===== config.mk =====
export PLATFORM = asap7
export DESIGN_NAME = tetris_key_decoder_flat
export DESIGN_NICKNAME = d
export VERILOG_FILES = /design/src/rtl/tetris_key_decoder_pkg.sv /design/src/rtl/tetris_key_decoder_if.sv /design/src/rtl/tetris_key_decoder_timer.sv /design/src/rtl/tetris_key_decoder.sv /design/src/flat_wrapper.sv
export SDC_FILE = /design/constraint.sdc
export NUM_CORES = 1
export LEC_CHECK = 0
export BUFFER_PORTS_ARGS = -buffer_cell BUFx2_ASAP7_75t_R
export CELL_PAD_IN_SITES_DETAIL_PLACEMENT = 1
export CELL_PAD_IN_SITES_GLOBAL_PLACEMENT = 1
export CORE_MARGIN = 2.5
export CORE_UTILIZATION = 28
export CORNER = BC
export DETAILED_ROUTE_END_ITERATION = 8
export GPL_TIMING_DRIVEN = 0
export PLACE_DENSITY_LB_ADDON = 0.1
export SLEW_MARGIN = 5
export SYNTH_ARGS = -nofsm -noshare
export SYNTH_HDL_FRONTEND = slang
export SYNTH_SLANG_ARGS = --single-unit

===== constraint.sdc =====
# times in ps, capacitances in fF
create_clock -name CLOCK_50 -period 460 [get_ports CLOCK_50]
set_input_delay 69 -clock CLOCK_50 [delete_from_list [all_inputs] [get_ports CLOCK_50]]
set_output_delay 69 -clock CLOCK_50 [all_outputs]
set_load 5 [all_outputs]

===== src/rtl/tetris_key_decoder_pkg.sv =====
// tetris_input_pkg: shared constants for the Tetris keyboard front end.
//   - PS/2 set-2 prefix bytes and the key codes the game reacts to
//   - prefix FSM state encoding
//   - key_e: internal key index, which is also the bit position of the key in
//     the decoder's held/command vectors
//   - decode_key(): maps an (extended?, code) pair to a key_e
package tetris_input_pkg;

  localparam logic [7:0] SC_EXT   = 8'hE0;
  localparam logic [7:0] SC_BRK   = 8'hF0;
  localparam logic [7:0] SC_LEFT  = 8'h6B;  // extended
  localparam logic [7:0] SC_RIGHT = 8'h74;  // extended
  localparam logic [7:0] SC_UP    = 8'h75;  // extended
  localparam logic [7:0] SC_DOWN  = 8'h72;  // extended
  localparam logic [7:0] SC_SPACE = 8'h29;
  localparam logic [7:0] SC_P     = 8'h4D;
  localparam logic [7:0] SC_ENTER = 8'h5A;

  localparam int NUM_KEYS = 7;

  typedef enum logic [1:0] {
    ST_IDLE    = 2'd0,
    ST_EXT     = 2'd1,
    ST_BRK     = 2'd2,
    ST_EXT_BRK = 2'd3
  } prefix_state_e;

  // Order matters: the low four indices form the external held port
  // {down, up, right, left}.
  typedef enum logic [2:0] {
    K_LEFT  = 3'd0,
    K_RIGHT = 3'd1,
    K_UP    = 3'd2,
    K_DOWN  = 3'd3,
    K_SPACE = 3'd4,
    K_P     = 3'd5,
    K_ENTER = 3'd6,
    K_NONE  = 3'd7
  } key_e;

  function automatic key_e decode_key(input logic ext, input logic [7:0] code);
    key_e k;
    k = K_NONE;
    if (ext) begin
      case (code)
        SC_LEFT:  k = K_LEFT;
        SC_RIGHT: k = K_RIGHT;
        SC_UP:    k = K_UP;
        SC_DOWN:  k = K_DOWN;
        default:  k = K_NONE;
      endcase
    end else begin
      case (code)
        SC_SPACE: k = K_SPACE;
        SC_P:     k = K_P;
        SC_ENTER: k = K_ENTER;
        default:  k = K_NONE;
      endcase
    end
    return k;
  endfunction

endpackage


===== src/rtl/tetris_key_decoder_if.sv =====
// tetris_key_decoder_if: byte input and command outputs of the key decoder.
//   scan_code / scan_code_valid : PS/2 set-2 byte and its one-cycle strobe
//   cmd_*                        : one-cycle game command pulses
//   held                         : {down, up, right, left} held flags
// master = keyboard/game side, slave = decoder.
interface tetris_key_decoder_if;
  logic [7:0] scan_code;
  logic       scan_code_valid;
  logic       cmd_left;
  logic       cmd_right;
  logic       cmd_rotate;
  logic       cmd_soft_drop;
  logic       cmd_hard_drop;
  logic       cmd_pause;
  logic       cmd_start;
  logic [3:0] held;

  modport master (
    output scan_code, scan_code_valid,
    input  cmd_left, cmd_right, cmd_rotate, cmd_soft_drop,
    input  cmd_hard_drop, cmd_pause, cmd_start, held
  );

  modport slave (
    input  scan_code, scan_code_valid,
    output cmd_left, cmd_right, cmd_rotate, cmd_soft_drop,
    output cmd_hard_drop, cmd_pause, cmd_start, held
  );
endinterface


===== src/rtl/tetris_key_decoder_timer.sv =====
// key_repeat_timer: auto-repeat tick generator for a held key.
//   CLOCK_50 / resetn : clock, synchronous active-low reset
//   start             : (re)arm the timer this cycle; never ticks on start
//   hold              : key held after this cycle's events; low clears it
//   tick              : combinational, high on the cycle a repeat is due
// After start, the first tick comes FIRST_DELAY cycles later, then one every
// PERIOD cycles while hold stays high.
module key_repeat_timer #(
  parameter int unsigned FIRST_DELAY = 10,
  parameter int unsigned PERIOD      = 4,
  parameter int unsigned CNT_W       = 4
) (
  input  logic CLOCK_50,
  input  logic resetn,
  input  logic start,
  input  logic hold,
  output logic tick
);

  localparam logic [CNT_W-1:0] FIRST_C  = CNT_W'(FIRST_DELAY);
  localparam logic [CNT_W-1:0] PERIOD_C = CNT_W'(PERIOD);

  // cnt_q == 0 means idle; otherwise it counts cycles since the last arm/tick,
  // starting at 1, so it never exceeds the active limit and cannot wrap.
  logic [CNT_W-1:0] cnt_q, cnt_d;
  logic             rep_q, rep_d;   // past the first delay, in periodic phase
  logic [CNT_W-1:0] limit;

  assign limit = rep_q ? PERIOD_C : FIRST_C;
  assign tick  = hold && !start && (cnt_q != '0) && (cnt_q == limit);

  always_comb begin
    cnt_d = cnt_q;
    rep_d = rep_q;
    if (!hold) begin
      cnt_d = '0;
      rep_d = 1'b0;
    end else if (start) begin
      cnt_d = CNT_W'(1);
      rep_d = 1'b0;
    end else if (tick) begin
      cnt_d = CNT_W'(1);
      rep_d = 1'b1;
    end else if (cnt_q != '0) begin
      cnt_d = cnt_q + CNT_W'(1);
    end
  end

  always_ff @(posedge CLOCK_50) begin
    if (!resetn) begin
      cnt_q <= '0;
      rep_q <= 1'b0;
    end else begin
      cnt_q <= cnt_d;
      rep_q <= rep_d;
    end
  end

endmodule


===== src/rtl/tetris_key_decoder.sv =====
// tetris_key_decoder: PS/2 set-2 byte stream -> Tetris command pulses.
//   CLOCK_50 : clock
//   resetn   : synchronous active-low reset
//   kb       : slave side of tetris_key_decoder_if (bytes in, commands out)
// A prefix FSM turns bytes into make/release events, per-key held bits
// suppress typematic repeats, and two key_repeat_timer instances produce
// horizontal DAS/ARR and soft-drop repeats. All outputs are registered, so a
// press pulses its command on the cycle after the strobe.
module tetris_key_decoder
  import tetris_input_pkg::*;
#(
  parameter int unsigned DAS_DELAY   = 7_500_000,
  parameter int unsigned ARR_PERIOD  = 2_500_000,
  parameter int unsigned SOFT_PERIOD = 2_500_000
) (
  input logic                  CLOCK_50,
  input logic                  resetn,
  tetris_key_decoder_if.slave  kb
);

  localparam int unsigned MAX_A = (DAS_DELAY > ARR_PERIOD) ? DAS_DELAY : ARR_PERIOD;
  localparam int unsigned MAX_P = (MAX_A > SOFT_PERIOD) ? MAX_A : SOFT_PERIOD;
  localparam int unsigned CNT_W = $clog2(MAX_P + 1);

  prefix_state_e         state_q, state_d;
  logic [NUM_KEYS-1:0]   held_q, held_d;
  logic [NUM_KEYS-1:0]   cmd_q, cmd_d;
  logic                  owner_q, owner_d;   // horizontal repeat owner: 0 left, 1 right

  logic                  ev_make, ev_brk, ev_ext;
  key_e                  key;
  logic [NUM_KEYS-1:0]   make_v, brk_v, press_v;
  logic                  h_start, h_hold, h_tick;
  logic                  s_start, s_hold, s_tick;

  always_comb begin
    state_d = state_q;
    ev_make = 1'b0;
    ev_brk  = 1'b0;
    ev_ext  = 1'b0;
    if (kb.scan_code_valid) begin
      unique case (state_q)
        ST_IDLE: begin
          if (kb.scan_code == SC_EXT)      state_d = ST_EXT;
          else if (kb.scan_code == SC_BRK) state_d = ST_BRK;
          else                             ev_make = 1'b1;
        end
        ST_EXT: begin
          if (kb.scan_code == SC_BRK)      state_d = ST_EXT_BRK;
          else if (kb.scan_code == SC_EXT) state_d = ST_EXT;
          else begin
            ev_make = 1'b1;
            ev_ext  = 1'b1;
            state_d = ST_IDLE;
          end
        end
        ST_BRK: begin
          ev_brk  = 1'b1;
          state_d = ST_IDLE;
        end
        ST_EXT_BRK: begin
          ev_brk  = 1'b1;
          ev_ext  = 1'b1;
          state_d = ST_IDLE;
        end
      endcase
    end

    key    = decode_key(ev_ext, kb.scan_code);
    make_v = '0;
    brk_v  = '0;
    if (key != K_NONE) begin
      if (ev_make) make_v = NUM_KEYS'(1) << key;
      if (ev_brk)  brk_v  = NUM_KEYS'(1) << key;
    end

    // Only a make of a key not already held counts as a press.
    press_v = make_v & ~held_q;
    held_d  = (held_q | make_v) & ~brk_v;

    // Horizontal ownership: a new press takes the timer; releasing the owner
    // hands it to the other direction if that one is still down.
    owner_d = owner_q;
    h_start = 1'b0;
    if (press_v[K_LEFT]) begin
      owner_d = 1'b0;
      h_start = 1'b1;
    end else if (press_v[K_RIGHT]) begin
      owner_d = 1'b1;
      h_start = 1'b1;
    end else if (brk_v[K_LEFT] && !owner_q && held_q[K_RIGHT]) begin
      owner_d = 1'b1;
      h_start = 1'b1;
    end else if (brk_v[K_RIGHT] && owner_q && held_q[K_LEFT]) begin
      owner_d = 1'b0;
      h_start = 1'b1;
    end
    // Hold uses next-state flags so a release cancels a repeat due that cycle.
    h_hold  = owner_d ? held_d[K_RIGHT] : held_d[K_LEFT];
    s_start = press_v[K_DOWN];
    s_hold  = held_d[K_DOWN];

    // Timers never tick on a start cycle, so owner_q is the live owner here.
    cmd_d          = press_v;
    cmd_d[K_LEFT]  = cmd_d[K_LEFT]  | (h_tick & ~owner_q);
    cmd_d[K_RIGHT] = cmd_d[K_RIGHT] | (h_tick & owner_q);
    cmd_d[K_DOWN]  = cmd_d[K_DOWN]  | s_tick;
  end

  key_repeat_timer #(
    .FIRST_DELAY (DAS_DELAY),
    .PERIOD      (ARR_PERIOD),
    .CNT_W       (CNT_W)
  ) u_horiz_timer (
    .CLOCK_50 (CLOCK_50),
    .resetn   (resetn),
    .start    (h_start),
    .hold     (h_hold),
    .tick     (h_tick)
  );

  key_repeat_timer #(
    .FIRST_DELAY (SOFT_PERIOD),
    .PERIOD      (SOFT_PERIOD),
    .CNT_W       (CNT_W)
  ) u_soft_timer (
    .CLOCK_50 (CLOCK_50),
    .resetn   (resetn),
    .start    (s_start),
    .hold     (s_hold),
    .tick     (s_tick)
  );

  always_ff @(posedge CLOCK_50) begin
    if (!resetn) begin
      state_q <= ST_IDLE;
      held_q  <= '0;
      cmd_q   <= '0;
      owner_q <= 1'b0;
    end else begin
      state_q <= state_d;
      held_q  <= held_d;
      cmd_q   <= cmd_d;
      owner_q <= owner_d;
    end
  end

  assign kb.cmd_left      = cmd_q[K_LEFT];
  assign kb.cmd_right     = cmd_q[K_RIGHT];
  assign kb.cmd_rotate    = cmd_q[K_UP];
  assign kb.cmd_soft_drop = cmd_q[K_DOWN];
  assign kb.cmd_hard_drop = cmd_q[K_SPACE];
  assign kb.cmd_pause     = cmd_q[K_P];
  assign kb.cmd_start     = cmd_q[K_ENTER];
  assign kb.held          = held_q[3:0];

endmodule


===== src/flat_wrapper.sv =====
// flat-port wrapper written by rule: the top's interface ports become plain ports
module tetris_key_decoder_flat import tetris_input_pkg::*;
#(
  parameter int unsigned DAS_DELAY   = 7_500_000,
  parameter int unsigned ARR_PERIOD  = 2_500_000,
  parameter int unsigned SOFT_PERIOD = 2_500_000
)
  (CLOCK_50, resetn, kb_scan_code, kb_scan_code_valid, kb_cmd_left, kb_cmd_right, kb_cmd_rotate, kb_cmd_soft_drop, kb_cmd_hard_drop, kb_cmd_pause, kb_cmd_start, kb_held);
  tetris_key_decoder_if kb_i ();
  input logic CLOCK_50;
  input logic resetn;
  input wire logic [$bits(kb_i.scan_code)-1:0] kb_scan_code;
  input wire logic [$bits(kb_i.scan_code_valid)-1:0] kb_scan_code_valid;
  output wire logic [$bits(kb_i.cmd_left)-1:0] kb_cmd_left;
  output wire logic [$bits(kb_i.cmd_right)-1:0] kb_cmd_right;
  output wire logic [$bits(kb_i.cmd_rotate)-1:0] kb_cmd_rotate;
  output wire logic [$bits(kb_i.cmd_soft_drop)-1:0] kb_cmd_soft_drop;
  output wire logic [$bits(kb_i.cmd_hard_drop)-1:0] kb_cmd_hard_drop;
  output wire logic [$bits(kb_i.cmd_pause)-1:0] kb_cmd_pause;
  output wire logic [$bits(kb_i.cmd_start)-1:0] kb_cmd_start;
  output wire logic [$bits(kb_i.held)-1:0] kb_held;
  assign kb_i.scan_code = kb_scan_code;
  assign kb_i.scan_code_valid = kb_scan_code_valid;
  assign kb_cmd_left = kb_i.cmd_left;
  assign kb_cmd_right = kb_i.cmd_right;
  assign kb_cmd_rotate = kb_i.cmd_rotate;
  assign kb_cmd_soft_drop = kb_i.cmd_soft_drop;
  assign kb_cmd_hard_drop = kb_i.cmd_hard_drop;
  assign kb_cmd_pause = kb_i.cmd_pause;
  assign kb_cmd_start = kb_i.cmd_start;
  assign kb_held = kb_i.held;
  tetris_key_decoder #(.DAS_DELAY(DAS_DELAY), .ARR_PERIOD(ARR_PERIOD), .SOFT_PERIOD(SOFT_PERIOD)) u_core (.CLOCK_50(CLOCK_50), .resetn(resetn), .kb(kb_i));
endmodule

### After elaboration in Yosys (flattened, before gate mapping)

Index checks and enable logic that the tools add are counted.

| word-level totals | value |
|---|---|
| register bits | 64 |
| RAM bits | 0 |
| input port bits | 11 |
| bits in read-only memories | 0 |
| memories | 0 |
| output and inout port bits | 11 |
| latch bits | 0 |

| cells by class | value |
|---|---|
| equal/unequal tests | 16 |
| div/mod/pow operators | 0 |
| $add $sub $neg | 2 |
| bitwise operators | 14 |
| magnitude comparators | 0 |
| reductions and logical operators | 25 |
| multipliers | 0 |
| shift operators | 1 |
| multiplexer cells | 38 |

Operator list:

| cell | number |
|---|---|
| 8-bit by 7-bit equality test with 1-bit output, second input constant | 6 |
| 23-bit by 1-bit adder with 23-bit output, second input constant | 2 |
| 23-bit nonzero test | 2 |
| 7-bit 2-to-1 mux | 4 |
| 1-bit 2-to-1 mux | 24 |
| 23-bit by 22-bit equality test with 1-bit output, second input constant | 1 |
| 23-bit equality test | 1 |
| 23-bit 2-to-1 mux | 1 |
| 8-bit equality test, second input constant | 2 |
| 7-bit AND | 2 |
| 7-bit inverter | 2 |
| 2-bit one-hot mux with 3 select lines | 2 |
| 3-bit one-hot mux with 4 select lines | 1 |
| 1-bit logical AND | 10 |
| 8-bit by 6-bit equality test with 1-bit output, second input constant | 1 |
| 4-bit OR reduction | 2 |
| 7-bit bitwise OR | 1 |
| 1-bit by 3-bit << shifter with 7-bit output, first input constant | 1 |
| 2-bit 2-to-1 mux | 3 |
| 2-bit AND reduction | 3 |
| 3-bit nonzero test | 2 |
| 2-bit equality test, second input constant | 2 |
| 1-bit inverter | 4 |
| 1-bit one-hot mux with 2 select lines | 2 |
| 10 further kinds | 15 |

### Logic depth before layout (Yosys ltp)

Gate-level depths: netlist of the first run.

| logic depth | value |
|---|---|
| word-level depth | 21 |
| depth in mapped cells | 14 |

### By module

A second synthesis of the first run with hierarchy kept.

| second synthesis, totals | value |
|---|---|
| cells, all modules | 378 |
| area total of the unflattened synthesis | 48.464 um^2 |

Modules (own cells, without submodules):

| module | cells an instance | times used | seq. area each (um^2) | area an instance (um^2) |
|---|---|---|---|---|
| key_repeat_timer at u_core.u_horiz_timer | 124 | 1 | 6.998 | 16.767 |
| tetris_key_decoder | 145 | 1 | 4.957 | 16.038 |
| key_repeat_timer at u_core.u_soft_timer | 109 | 1 | 6.707 | 15.659 |

### Worst setup path after synthesis of the first run

Ideal clock, no wire load.

| timing path | value |
|---|---|
| path kind | input to register |
| from | in kb_scan_code[6] |
| to | reg u_core.u_horiz_timer.cnt_q[10] |
| arrival | 335.6 ps |
| path slack | 109.1 ps |
| required time | 444.7 ps |
| buffers on the path | 5 |
| cell stages on the path | 14 |
| cells stage by stage | BUFx2 -> NAND2x1 -> OR5x1 -> BUFx3 -> OAI21x1 -> AO21x1 -> BUFx3 -> OR5x1 -> AND3x1 -> OA211x2 -> BUFx2 -> AND2x2 -> BUFx3 -> AND3x1 |

| between the ends | value |
|---|---|
| longest elaborated chain between the ends | 20 |
| elaborated cells between the ends (all ways) | 49 |

Ends and longest elaborated chain:

| item | line | text |
|---|---|---|
| start: declaration | flat_wrapper.sv:12 | `input wire logic [$bits(kb_i.scan_code)-1:0] kb_scan_code;` |
| 8-bit equality test | tetris_key_decoder.sv:44, tetris_key_decoder.sv:50 |  |
| 1-bit 2-to-1 mux | tetris_key_decoder.sv:50 | `else if (kb.scan_code == SC_EXT) state_d = ST_EXT;` |
| 1-bit 2-to-1 mux | tetris_key_decoder.sv:49 | `if (kb.scan_code == SC_BRK) state_d = ST_EXT_BRK;` |
| 1-bit one-hot mux with 2 select lines | tetris_key_decoder.sv:42 | `unique case (state_q)` |
| 1-bit 2-to-1 mux | tetris_key_decoder.sv:41 | `if (kb.scan_code_valid) begin` |
| 3-bit 2-to-1 mux | tetris_key_decoder_pkg.sv:44 | `if (ext) begin` |
| 1-bit by 3-bit << shifter with 7-bit output | tetris_key_decoder.sv:73, tetris_key_decoder.sv:74 |  |
| 7-bit 2-to-1 mux | tetris_key_decoder.sv:74 | `if (ev_brk) brk_v = NUM_KEYS'(1) << key;` |
| 7-bit 2-to-1 mux | tetris_key_decoder.sv:72 | `if (key != K_NONE) begin` |
| 1-bit logical AND (2 in series) | tetris_key_decoder.sv:94 | `end else if (brk_v[K_RIGHT] && owner_q && held_q[K_LEFT]) begin` |
| 1-bit 2-to-1 mux | tetris_key_decoder.sv:94 |  |
| 1-bit 2-to-1 mux | tetris_key_decoder.sv:91 | `end else if (brk_v[K_LEFT] && !owner_q && held_q[K_RIGHT]) begin` |
| 1-bit 2-to-1 mux | tetris_key_decoder.sv:88 | `end else if (press_v[K_RIGHT]) begin` |
| 1-bit 2-to-1 mux | tetris_key_decoder.sv:85 | `if (press_v[K_LEFT]) begin` |
| 1-bit 2-to-1 mux or 1-bit logical NOT (tied branches) | tetris_key_decoder.sv:99, tetris_key_decoder_timer.sv:30 |  |
| 1-bit logical AND (3 in series) | tetris_key_decoder_timer.sv:30 | `assign tick = hold && !start && (cnt_q != '0) && (cnt_q == limit);` |
| 4-bit OR reduction (no source line) * | n/a |  |
| end signal: assignment | tetris_key_decoder_timer.sv:54 | `cnt_q <= cnt_d;` |
| end: declaration | tetris_key_decoder_timer.sv:25 | `logic [CNT_W-1:0] cnt_q, cnt_d;` |

Every way passes the cells marked *; elsewhere a longest branch is shown, timed or not.
A chain may end at the register's enable or synchronous reset.

### Final worst setup path of the first run

| timing path | value |
|---|---|
| from | reg u_core.u_horiz_timer.cnt_q[0] |
| to | reg u_core.u_horiz_timer.cnt_q[22] |

| between the ends | value |
|---|---|
| longest elaborated chain between the ends | 4 |
| elaborated cells between the ends (all ways) | 6 |

Ends and longest elaborated chain:

| item |
|---|
| branches (longest 4 deep; another with 23-bit by 1-bit adder with 23-bit output) |

Several ways; the timed one is not identified.

==> summary.md, run 1 <==
The tools report the number of setup buffers added after CTS as 0. The run gives 0 as the hold buffer count at CTS. TritonCTS built the clock tree. The worst-path cell with the longest stage delay was DFFHQNx1_ASAP7_75t_R. For the gate count of the mapped netlist, the log shows 372. For the peak supply drop, the log shows 1.96 mV. Across the routed clock network, the largest skew measured is 2.71 ps.

The run gives 1020 um as the total detailed-routing wirelength. For this design the total switching power over the nets is 0.0000871 W. The top cell types in the final layout, fill and taps aside, are 64 x DFFHQNx1_ASAP7_75t_R, 54 x AND3x1_ASAP7_75t_R, 36 x NAND2x1_ASAP7_75t_R. The tools report the final HPWL from detailed placement as 759 um.

Registers take 18.7 um^2. The post-route minimum period was 355 ps; the number of core rows was 47. Routability-driven placement finished with a final weighted congestion of 0.519. Wire segments on M4 add up to 77 um in the final route. The filler cells instantiated in the layout total 920.

The post-route fraction of the period consumed by the critical path was 77.2%; the leakage power of the design was 34.5 nW. The kind of capture point of the worst setup path is a flop. The number of global-route vias before repair was 3,321. The longest clock path from root to sink contains 2 buffers. The library cell used most frequently in the layout, excluding fill and tap cells, is DFFHQNx1_ASAP7_75t_R. The run finished with clean final reports. For this configuration, the core starts out at a cell density of 28.8%.

The switching portion of total power was 20.8%; the area used by multi-input combinational logic was 25.9 um^2. The mapped netlist covers 47.4 um^2. Wire segments on M3 add up to 469 um in the final route.

The library cell used as clock root buffer was BUFx4_ASAP7_75t_R. The path class of the tightest hold or removal check is flop to flop. The first detailed-routing pass ran for 4 iterations.

Critical path launch point type: a flop. Once layout is complete, the utilization of the core stands at 32.6%. The run gives 0 as the count of endpoints failing setup in the final report. The worst pin sits at a relative slew slack of 86.1%. For the required arrival time at the worst endpoint, the log shows 499 ps.

For the DRC violations left, the log shows 0. The count of buffers added on input and output ports is 19. The first global-routing pass estimated 1630 um of wire. After detailed routing, the number of vias per cell comes to 6.64. The logs give 11 for the maximum number of pins on one net before global-route repair and 324 um^2 for the die footprint. The finished layout holds 500 standard cells, fillers aside. The via total after detailed routing is 3,321, and the number of instances resized during post-cts repair is 0. Power density over the cells: 7810 nW/um^2. The die outline height is 18.0 um. In this design, the critical path's most frequently occurring cell is OR3x2_ASAP7_75t_R. The run gives 0 as the final count of pins violating max slew. Of the total power, combinational logic draws 3.0%.

The area growth from synthesis to layout was 13.2%; the remaining antenna violation count after routing was 0. Setup repair after global routing left no endpoint under its margin. The worst setup path is of the flop to flop kind. The kind of cell with the highest combined delay on the critical path is simple AND/OR/NAND/NOR gates. Along the worst path, the maximum fanout reaches 8. Max-cap violations in this run came to 0.

The post-synthesis sequential element count came out at 64. The core region is 164 um^2. After detailed routing, the average wire length per cell comes to 2.03 um. 22 I/O pins were placed. The total congestion overflow after global routing is 0, and the share of the yosys chip area belonging to registers is 39.4%.

Each instance of the synthesized netlist takes up on average 0.127 um^2. The number of nets in the synthesized netlist is 383. Of the total power, registers draw 50.0%. For the worst-skew pair, the clock arrives at the later sink with an insertion delay of 47 ps. All-layer global routing usage: 3.91%. The repair_antennas step left the layout with diodes totalling 0. For the CTS H-tree depth, the log shows 3. The share of cells above drive strength 1 works out to 26.8%. The overall die width came out at 18.0 um. Clock transition time at the flip-flop clock pins of the worst setup and hold paths: 16 ps. The tools report the accumulated negative setup slack as 0 ps. The number of placed instances, taps included, is 485. For the number of sinks driven by the clock tree, the log shows 64. Final hold violation count: 0. Per report_power, the clock group accounts for 47.0% of the total. Data arrival time of the critical path: 394 ps.

The worst-margin pin slew is 44.6 ps, and the maximum clock frequency is 2820 MHz. Internal power comes to 0.000332 W. For this run, the slowest stage of the critical path takes 52 ps. The combined buffer and inverter count along the critical path was 1; the iteration-0 DRC count of the detailed router was 35. The count of warnings emitted by yosys was 1. The routed length on M2 is 450 um.

In the final design database the tool counted 413 nets. Walking the worst path, the cells encountered are OR5x1 -> BUFx6f -> OR4x2 -> OR3x2 -> OR3x2 -> OR4x2 -> OR3x2 -> OR3x1 -> XOR2x2 -> AND2x4. Counting the buffers created by CTS gives 9.

The run gives 33 as the distinct cell type count of the synthesized netlist.
-- Yosys cell counts, drive strengths merged --
master  number  area, um^2
AND2        12        1.11
AND3        54        4.72
AND4        26        2.67
AND5         6       0.700
AO21        11       0.962
AO22         1       0.131
AOI21        3       0.350
AOI211       1       0.175
AOI22        2       0.292
BUF         17        1.36
DFFHQN      64        18.7
INV         33        1.44
NAND2       36        3.15
NAND3        2       0.321
NOR2         7       0.612
OA21         8       0.816
OA211        7       0.816
OAI21       14        1.63
OAI22        1       0.146
OR2         12        1.11
OR3         24        2.27
OR4         12        1.25
OR5          9        1.05
XNOR2        1       0.160
XOR2         9        1.44
-- power by group through the flow --
stage | sequential, W | clock, W | combinational (W)
global route | 0.000209 | 0.000208 | 0.0000135
detailed placement | 0.000217 | 0 | 0.0000128
global placement | 0.000217 | 0 | 0.0000128
finish | 0.000209 | 0.000197 | 0.0000127
floorplan | 0.000217 | 0 | 0.00000871
CTS | 0.000209 | 0.000202 | 0.0000129
-- layer usage --
layer | up-vias | track usage, % | part of all wire, %
M7 | - | 0 | 0
M6 | 0 | 0 | 0
M5 | 0 | 1.07 | 1.9
M4 | 18 | 2.28 | 7.6
M3 | 79 | 7.35 | 46
M2 | 1835 | 8.42 | 44
M1 | 1389 | - | -
-- kinds of logic (layout without fill, tap and decap cells) --
family	count (synthesis)	in the layout	share of synthesized area, %
and+or+nand+nor	200	200	40.1
buffers and inverters	50	84	5.91
DFF	64	64	39.4
AOI/OAI and AO/OA	48	48	11.2
xor gates and xnor gates	10	10	3.39
-- metrics by stage --
stage	hold WS, ps	total power (W)	instance area, um^2	setup slack, ps
finish	36.7	0.000419	53.6	105
global route	38.6	0.000430	53.6	97.2
CTS	36.9	0.000424	53.6	105
detailed placement	36.7	0.000230	51.5	82.7
global placement	36.7	0.000230	51.5	82.7
floorplan	35.4	0.000226	47.4	109
-- registers in the layout, indices dropped and copies added (netlist names) --
signal                      cells
u_core.state_q                  2
u_core.held_q                   7
u_core.u_horiz_timer.rep_q      1
u_core.u_horiz_timer.cnt_q     23
u_core.u_soft_timer.cnt_q      23
u_core.cmd_q                    7
u_core.owner_q                  1
-- layout make-up --
cell class / count / area share (%)
Multi-Input combinational cell: 258 / 48.3
Sequential cell: 64 / 34.8
Tap cell: 94 / 5.11
Clock buffer: 15 / 3.97
Inverter: 33 / 2.69
Timing Repair Buffer: 19 / 2.58
Buffer: 17 / 2.53
-- worst paths after layout --
kind | slack, ps | end | start | cells past startpoint
min | 37 | u_core.cmd_q[2] | u_core.held_q[2] | 1
min reg2reg | 37 | u_core.cmd_q[2] | u_core.held_q[2] | 1
max | 105 | u_core.u_horiz_timer.cnt_q[22] | u_core.u_horiz_timer.cnt_q[0] | 10
max reg2reg | 105 | u_core.u_horiz_timer.cnt_q[22] | u_core.u_horiz_timer.cnt_q[0] | 10
(Power assumes the default switching activity.)
==> run 2, diff against run 1 <==
ABC_AREA = 1   (was unset)
clock period = 350 ps   (was 460 ps; I/O delays follow)
==> run 2 against run 1 <==
Synthesized cell count is 27% higher. Setup slack worse by 68 ps. First-iteration DRC count is 71% higher. Global-route usage is 0.18 points lower. Via count is 8.2% higher. Combinational power is 57% higher. Non-clock buffer count is 4 lower. Routed wire length is 5.8% higher. Count of clock-buffer cells in the layout stayed put. Register-to-register slack worse by 65 ps. Power is 22% higher. Largest power group unchanged. Highest routed layer unchanged.
==> summary.md, run 2 <==
The run finished with clean final reports. Synthesis instantiated 33 different standard cells from the library. The first global-routing pass estimated 1790 um of wire.

The run gives 1 as the count of warnings emitted by yosys. The number of sinks driven by the clock tree came out at 64. The commonest cells after synthesis are 81 x INVx1_ASAP7_75t_R, 64 x DFFHQNx1_ASAP7_75t_R, 57 x NAND2x1_ASAP7_75t_R. The switching power was 0.000118 W. Measured along the y axis, the die boundary spans 19.3 um.

Final setup slack of the worst path: 36.5 ps. The run gives 0.000394 W as the internal power of the cells. The switching portion of total power works out to 23.0%. The library cell used most frequently in the layout, excluding fill and tap cells, is INVx1_ASAP7_75t_R.

The net count after synthesis was 482. The clock network burns 42.3% of the power. Sequential cells burn 53.7% of the power. The top cell type by area accounts for 32.6% of the synthesized area.

Iteration-0 DRC count of the detailed router: 60. For the CTS H-tree depth, the log shows 3. For this run the aggregate overflow at the end of global routing stands at 0.

The standard cell core area came out at 200 um^2. By area the synthesized netlist is led by DFFHQNx1_ASAP7_75t_R 33%, NAND2x1_ASAP7_75t_R 8.7%, NOR2x1_ASAP7_75t_R 7.8%, NOR2x2_ASAP7_75t_R 6.9%, AND3x1_ASAP7_75t_R 6.6%. The cell with the most instances on the worst path was NOR2x2_ASAP7_75t_R. The number of port buffers was 21; the leakage power of the design was 39.7 nW. The largest registers in the layout are u_core.u_horiz_timer.cnt_q (23), u_core.u_soft_timer.cnt_q (23). In this design, the stage delay of the slowest critical-path cell is 36 ps. The detail route stage leaves a number of antenna-violating nets equal to 0.

Together, buffers and inverters on the worst path number 2. The logs give 0 for the number of maximum-capacitance violations and 1080 um for the total detailed-routing wirelength. In this run, post-CTS hold repair placed 0 buffers.

The count of endpoints failing setup in the final report was 0. The highest net fanout along the worst path is 10, and the post-route minimum period is 314 ps. The required arrival time at the worst endpoint is 387 ps, and the all-layer global routing usage is 3.73%. Setup repair after global routing left no endpoint under its margin. The critical path goes through BUFx2 -> NOR2x2 -> AND2x4 -> OAI21x1 -> OAI21x1 -> NOR2x2 -> NOR2x2 -> NOR3x1 -> NAND3x1 -> NAND2x1 -> AOI21x1 -> NAND2x2 -> AOI21x1 -> NAND3x2 -> BUFx12f -> NOR2x2. Based on the critical path, the design can be clocked at up to 3190 MHz.

The run gives 0.000512 W as the total power consumption of the routed design. The logs give 0 for the final count of pins violating max slew and 373 um^2 for the die footprint. In the layout the commonest cells are 81 x INVx1_ASAP7_75t_R, 64 x DFFHQNx1_ASAP7_75t_R, 57 x NAND2x1_ASAP7_75t_R.

After the last flow step, the layout net total stands at 514. The relative contribution of combinational cells to total power is 3.9%, and the post-detailed-route wirelength per cell is 1.76 um. The tools report the kind of capture point of the worst setup path as a flop. In this design, the largest share of critical-path delay is due to simple AND/OR/NAND/NOR gates.

Summing the sequential cell areas from Yosys gives 32.6% of the chip area. The number of core rows was 52. The post-synthesis sequential element count works out to 64. The setup slack at placement was -16.0 ps; the headroom to the max-slew limit was 76.8%.

Among all flip-flop cells after synthesis, the most frequent one is DFFHQNx1_ASAP7_75t_R. The gate count of the mapped netlist was 471. The clock transition time at the flip-flop clock pins of the worst setup and hold paths was 16 ps. The final HPWL from detailed placement came out at 864 um.

Post-CTS repair changed the size of 0 cells. At the pin with the least slew margin, the transition time is 74.2 ps. Once placement completed, the tool counted placed cells totaling 596. The class of the most critical setup path was input pin to flop. After synthesis, the share of flip-flops with an asynchronous set or reset is 0%. The power density over the cells was 8040 nW/um^2. The clock tree skew after final layout is 2.88 ps, and the I/O pin count is 22. For the area used by multi-input combinational logic, the log shows 33.6 um^2.

The most common cell in the netlist is INVx1_ASAP7_75t_R. The cell area after synthesis was 57.3 um^2. The final critical path takes up 89.6% of the cycle.

The tree is rooted in a BUFx4_ASAP7_75t_R. The area occupied by registers came out at 18.7 um^2. Average instance area after synthesis: 0.122 um^2.

0 antenna diodes ended up in the layout. After filler insertion, the fill cell instance count of the layout stands at 1,146. The run gives 0 as the DRC violations left. The count of cells in the finished layout, fillers not included, comes to 612. The path class of the tightest hold or removal check is input pin to flop.

The via total after detailed routing is 3,593, and the clock insertion delay at the later pin of the skew report is 47 ps. The synthesized design spends more area on one cell type than any other, namely DFFHQNx1_ASAP7_75t_R. The maximum number of pins on one net before global-route repair was 11; the share of cells above drive strength 1 was 27.4%. For the total clock buffers created by CTS, the log shows 9.

The number of setup buffers added after CTS is 0. Across the VDD grid, the largest voltage drop is 1.52 mV. For this configuration, the core starts out at a cell density of 28.6%.

First-pass iteration count of the detailed router: 2. The number of global-route vias before repair was 3,687; the final RePlAce weighted congestion was 0.498. Measured along the x axis, the die boundary spans 19.3 um. Area growth from synthesis to layout: 11.0%. The final hold violation count is 0.

TritonCTS built the clock tree. The buffer depth of the longest clock path came out at 2. The worst setup path is launched from an input pin.

Final hold analysis gives a worst-case slack of 25.6 ps. The largest individual stage delay along the critical path comes from the cell OAI21x1_ASAP7_75t_R. Data on the critical path arrives at its endpoint at 351 ps. The via density per instance was 5.87.
run 2: cell count changes after synthesis, moves of 8 or more:
cell / previous run / this run
AND2x2_ASAP7_75t_R: 11 / 21
AND3x1_ASAP7_75t_R: 54 / 43
AND4x1_ASAP7_75t_R: 25 / 8
INVx1_ASAP7_75t_R: 33 / 81
NAND2x1_ASAP7_75t_R: 36 / 57
NAND3x1_ASAP7_75t_R: 2 / 10
NOR2x1_ASAP7_75t_R: 7 / 51
NOR2x2_ASAP7_75t_R: 0 / 27
OR2x2_ASAP7_75t_R: 10 / 2
OR3x1_ASAP7_75t_R: 18 / 0
run 2: worst paths after layout:
check                         start  slack, ps                              to  cells after the start
hold / removal               resetn         26                u_core.held_q[3]                      2
setup / recovery    kb_scan_code[0]         36  u_core.u_horiz_timer.cnt_q[12]                     16
setup reg to reg  u_core.state_q[1]         40  u_core.u_horiz_timer.cnt_q[12]                     13
hold reg to reg    u_core.held_q[2]         38                 u_core.cmd_q[2]                      1
run 2: stage by stage:
stage	util (%)	instance area [um^2]	TNS (ps)
after floorplan	-	57.3	0
after global placement	30.9	61.8	-292
after detailed placement	30.9	61.8	-336
after CTS	31.8	63.6	0
after global routing	31.8	63.6	0
final	31.8	63.6	0
run 2: final cells by class:
| class | instances | share of cell area [%] |
|---|---|---|
| clock inverter | 1 | 0.115 |
| inverter | 84 | 5.84 |
| multi-input combinational | 312 | 52.9 |
| sequential | 64 | 29.3 |
| buffer | 11 | 1.99 |
| clock buffer | 15 | 2.66 |
| tap | 104 | 4.77 |
| timing repair buffer | 21 | 2.41 |
run 2: cell families after synthesis:
| group | count (synthesis) | synth area share [%] |
|---|---|---|
| flops | 64 | 32.6 |
| simple gates | 249 | 45.0 |
| buf+inv | 95 | 8.70 |
| compound gates | 44 | 8.42 |
| xor+xnor | 19 | 5.32 |
run 2: routing by layer:
metal / up-vias / wire (um) / track usage [%]
M1: 1556 / - / -
M2: 1953 / 460 / 7.95
M3: 53 / 530 / 7.42
M4: 31 / 35 / 0.982
M5: 0 / 49 / 1.80
M6: 0 / 0 / 0
M7: - / 0 / 0
run 2: power groups by stage:
| stage | Clock [W] | Sequential [W] | Combinational, W |
|---|---|---|---|
| final | 0.000217 | 0.000275 | 0.0000200 |
| after global routing | 0.000232 | 0.000274 | 0.0000212 |
| after floorplan | 0 | 0.000285 | 0.0000129 |
| after detailed placement | 0 | 0.000285 | 0.0000204 |
| after CTS | 0.000223 | 0.000275 | 0.0000204 |
| after global placement | 0 | 0.000285 | 0.0000202 |
==> run 3, diff against run 2 <==
PLACE_DENSITY_LB_ADDON = 0.3   (was 0.1)
==> run 3 against run 2 <==
First-iteration DRC count decreased by 40%. Largest cell class unchanged. Routed wire length decreased by 3.9%. Worst hold slack got worse by 0.91 ps. Largest power group unchanged.
==> summary.md, run 3 (synthesis results as in run 2) <==
For this block, the routed nets add up to 1030 um of wire. Setup repair after global routing left no endpoint under its margin. The hold buffer count at CTS came out at 0. Leaving out fill and tap cells, the most frequent cells in the layout are 81 x INVx1_ASAP7_75t_R, 64 x DFFHQNx1_ASAP7_75t_R, 57 x NAND2x1_ASAP7_75t_R. The number of clock buffers added by TritonCTS is 9.

The total overflow left after global routing is 0. The count of buffers added on input and output ports is 21. The worst-margin pin slew was 70.4 ps; the number of nets in the final layout was 514. For the headroom to the max-slew limit, the log shows 78.0%. 22 I/O pins were placed. The run gives 3,735 as the number of global-route vias before repair. Peak-usage layer in the global routing report: M2.

In this run the standard cell core region covers 200 um^2. The post-detailed-route wirelength per cell works out to 1.69 um. The kind of capture point of the worst setup path was a flop. Data on the critical path arrives at its endpoint at 352 ps. The share of cells above drive strength 1 was 27.4%. The die is 19.3 um wide. STA classifies the critical path startpoint as an input pin. Global routing used 3.56% of the available tracks across all layers. The clock transition time at the flip-flop clock pins of the worst setup and hold paths came out at 16 ps. For this design the ratio of total power to cell area is 8180 nW/um^2. For the remaining antenna violation count after routing, the log shows 0.

The kind of cell with the highest combined delay on the critical path was simple AND/OR/NAND/NOR gates. For this run, global-route usage on M4 was measured as 1.36%. OpenSTA, run right after detailed placement, puts the worst setup slack at -15.0 ps.

The die footprint was 373 um^2. Post-CTS repair changed the size of 0 cells. With fillers left out, the area of the finished cells amounts to 63.7 um^2. The diode insertion count for antenna repair was 0; the via density per instance was 5.83.

In this run the cell area measured after placement is 61.8 um^2. The slowest stage of the critical path belongs to the cell OAI21x1_ASAP7_75t_R. Once the floorplan was initialized, standard cells occupied 28.6% of the core. The area growth from synthesis to layout is 11.2%.

In this design, the critical path's most frequently occurring cell is NOR2x2_ASAP7_75t_R. The maximum single-stage delay on the critical path was 35 ps; the clock insertion delay at the later pin of the skew report was 47 ps. The tools report the via total after detailed routing as 3,568. The run gives 7.56% as the M2 capacity usage during global routing.

DRC violations left: 0. The maximum clock frequency is 3180 MHz. The post-route fraction of the period consumed by the critical path was 89.8%. The H-tree generated during clock tree synthesis spans 3 levels. The final HPWL from detailed placement came out at 848 um.

The flow ran to the end, and the final reports show no timing, DRC or antenna violations. For the final RePlAce weighted congestion, the log shows 0.519. The run gives 0 as the final count of pins violating max slew.

Leaving out fill and tap cells, the most frequent cell in the layout is INVx1_ASAP7_75t_R. The clock passes through at most 2 buffers. For the first-pass GRT wire length, the log shows 1730 um. The class of the most critical setup path was input pin to flop.

Across the run, the number of max-cap violations was 0. CTS placed an instance of BUFx4_ASAP7_75t_R at the clock tree root. The highest net fanout along the worst path works out to 10. The die outline height is 19.3 um, and the required arrival time at the worst endpoint is 388 ps. The first detailed-routing pass ran for 3 iterations.

Global routing used 7.05% of the available M3 tracks. The worst path meets setup with 35.8 ps of slack. TritonCTS built the clock tree. CTS saw 64 sinks. Together, buffers and inverters on the worst path number 2. Number of setup buffers added after CTS: 0. Entering global routing, the biggest net connects 11 pins.

The first routing iteration left 36 violations. The final hold violation count is 0, and the leakage power of the design is 39.9 nW. Traced cell by cell, the critical path runs through BUFx2 -> NOR2x2 -> AND2x4 -> OAI21x1 -> OAI21x1 -> NOR2x2 -> NOR2x2 -> NOR3x1 -> NAND3x1 -> NAND2x1 -> AOI21x1 -> NAND2x2 -> AOI21x1 -> NAND3x2 -> BUFx12f -> NOR2x2.

The floorplan has 52 rows. The clock period could shrink to 314 ps. The largest registers in the layout are u_core.u_horiz_timer.cnt_q (23), u_core.u_soft_timer.cnt_q (23). Peak supply drop: 2.26 mV.

In this run the worst hold path is classified as input pin to flop. Setup violations remaining at the end of the flow were counted as 0. Clock tree skew after final layout: 3.11 ps.
## run 3: changes by cell type in the layout (fill, tap and decap cells not counted)
cell / before / now
BUFx2_ASAP7_75t_R: 29 / 31
BUFx4f_ASAP7_75t_R: 4 / 2
BUFx12_ASAP7_75t_R: 1 / 0
BUFx24_ASAP7_75t_R: 0 / 1
## run 3: path summary, 6_finish.rpt
path | end | startpoint | slack, ps | cells after the start
worst max-delay path | u_core.u_horiz_timer.cnt_q[12] | kb_scan_code[0] | 36 | 16
worst min-delay path | u_core.held_q[3] | resetn | 25 | 2
worst max register to register | u_core.u_soft_timer.cnt_q[18] | u_core.u_soft_timer.cnt_q[0] | 38 | 15
worst min register to register | u_core.cmd_q[6] | u_core.held_q[6] | 38 | 1
## run 3: final cells by class
class,instances,area [um^2]
repair buffers,21,1.53
multi-input cells,312,33.6
clock buffers,15,1.81
fillers,1135,136
well taps,104,3.03
clock inverters,1,0.0729
plain buffers,11,1.27
flip-flops and latches,64,18.7
inverters,84,3.72
## run 3: per-layer routing
| layer | wire (um) | vias up |
|---|---|---|
| M1 | - | 1556 |
| M2 | 451 | 1924 |
| M3 | 503 | 67 |
| M4 | 52 | 21 |
| M5 | 27 | 0 |
| M6 | 0 | 0 |
| M7 | 0 | - |
## run 3: power by group
group / switching, W / internal [W] / total (W)
clock: 0.000101 / 0.000125 / 0.000226
sequential: 0.0000000573 / 0.000275 / 0.000275
combinational: 0.0000138 / 0.00000606 / 0.0000198
## run 3: metrics by stage
stage          instances  hold slack (ps)  setup TNS, ps  power [W]  util [%]
5_1_grt              612             21.9              0   0.000537      31.8
4_1_cts              612             22.6              0   0.000527      31.8
6_report             612             24.7              0   0.000521      31.8
3_5_place_dp         596             37.4           -282   0.000305      30.9
3_3_place_gp         596             37.5           -224   0.000305      30.9
2_1_floorplan        471             36.5              0   0.000298         -
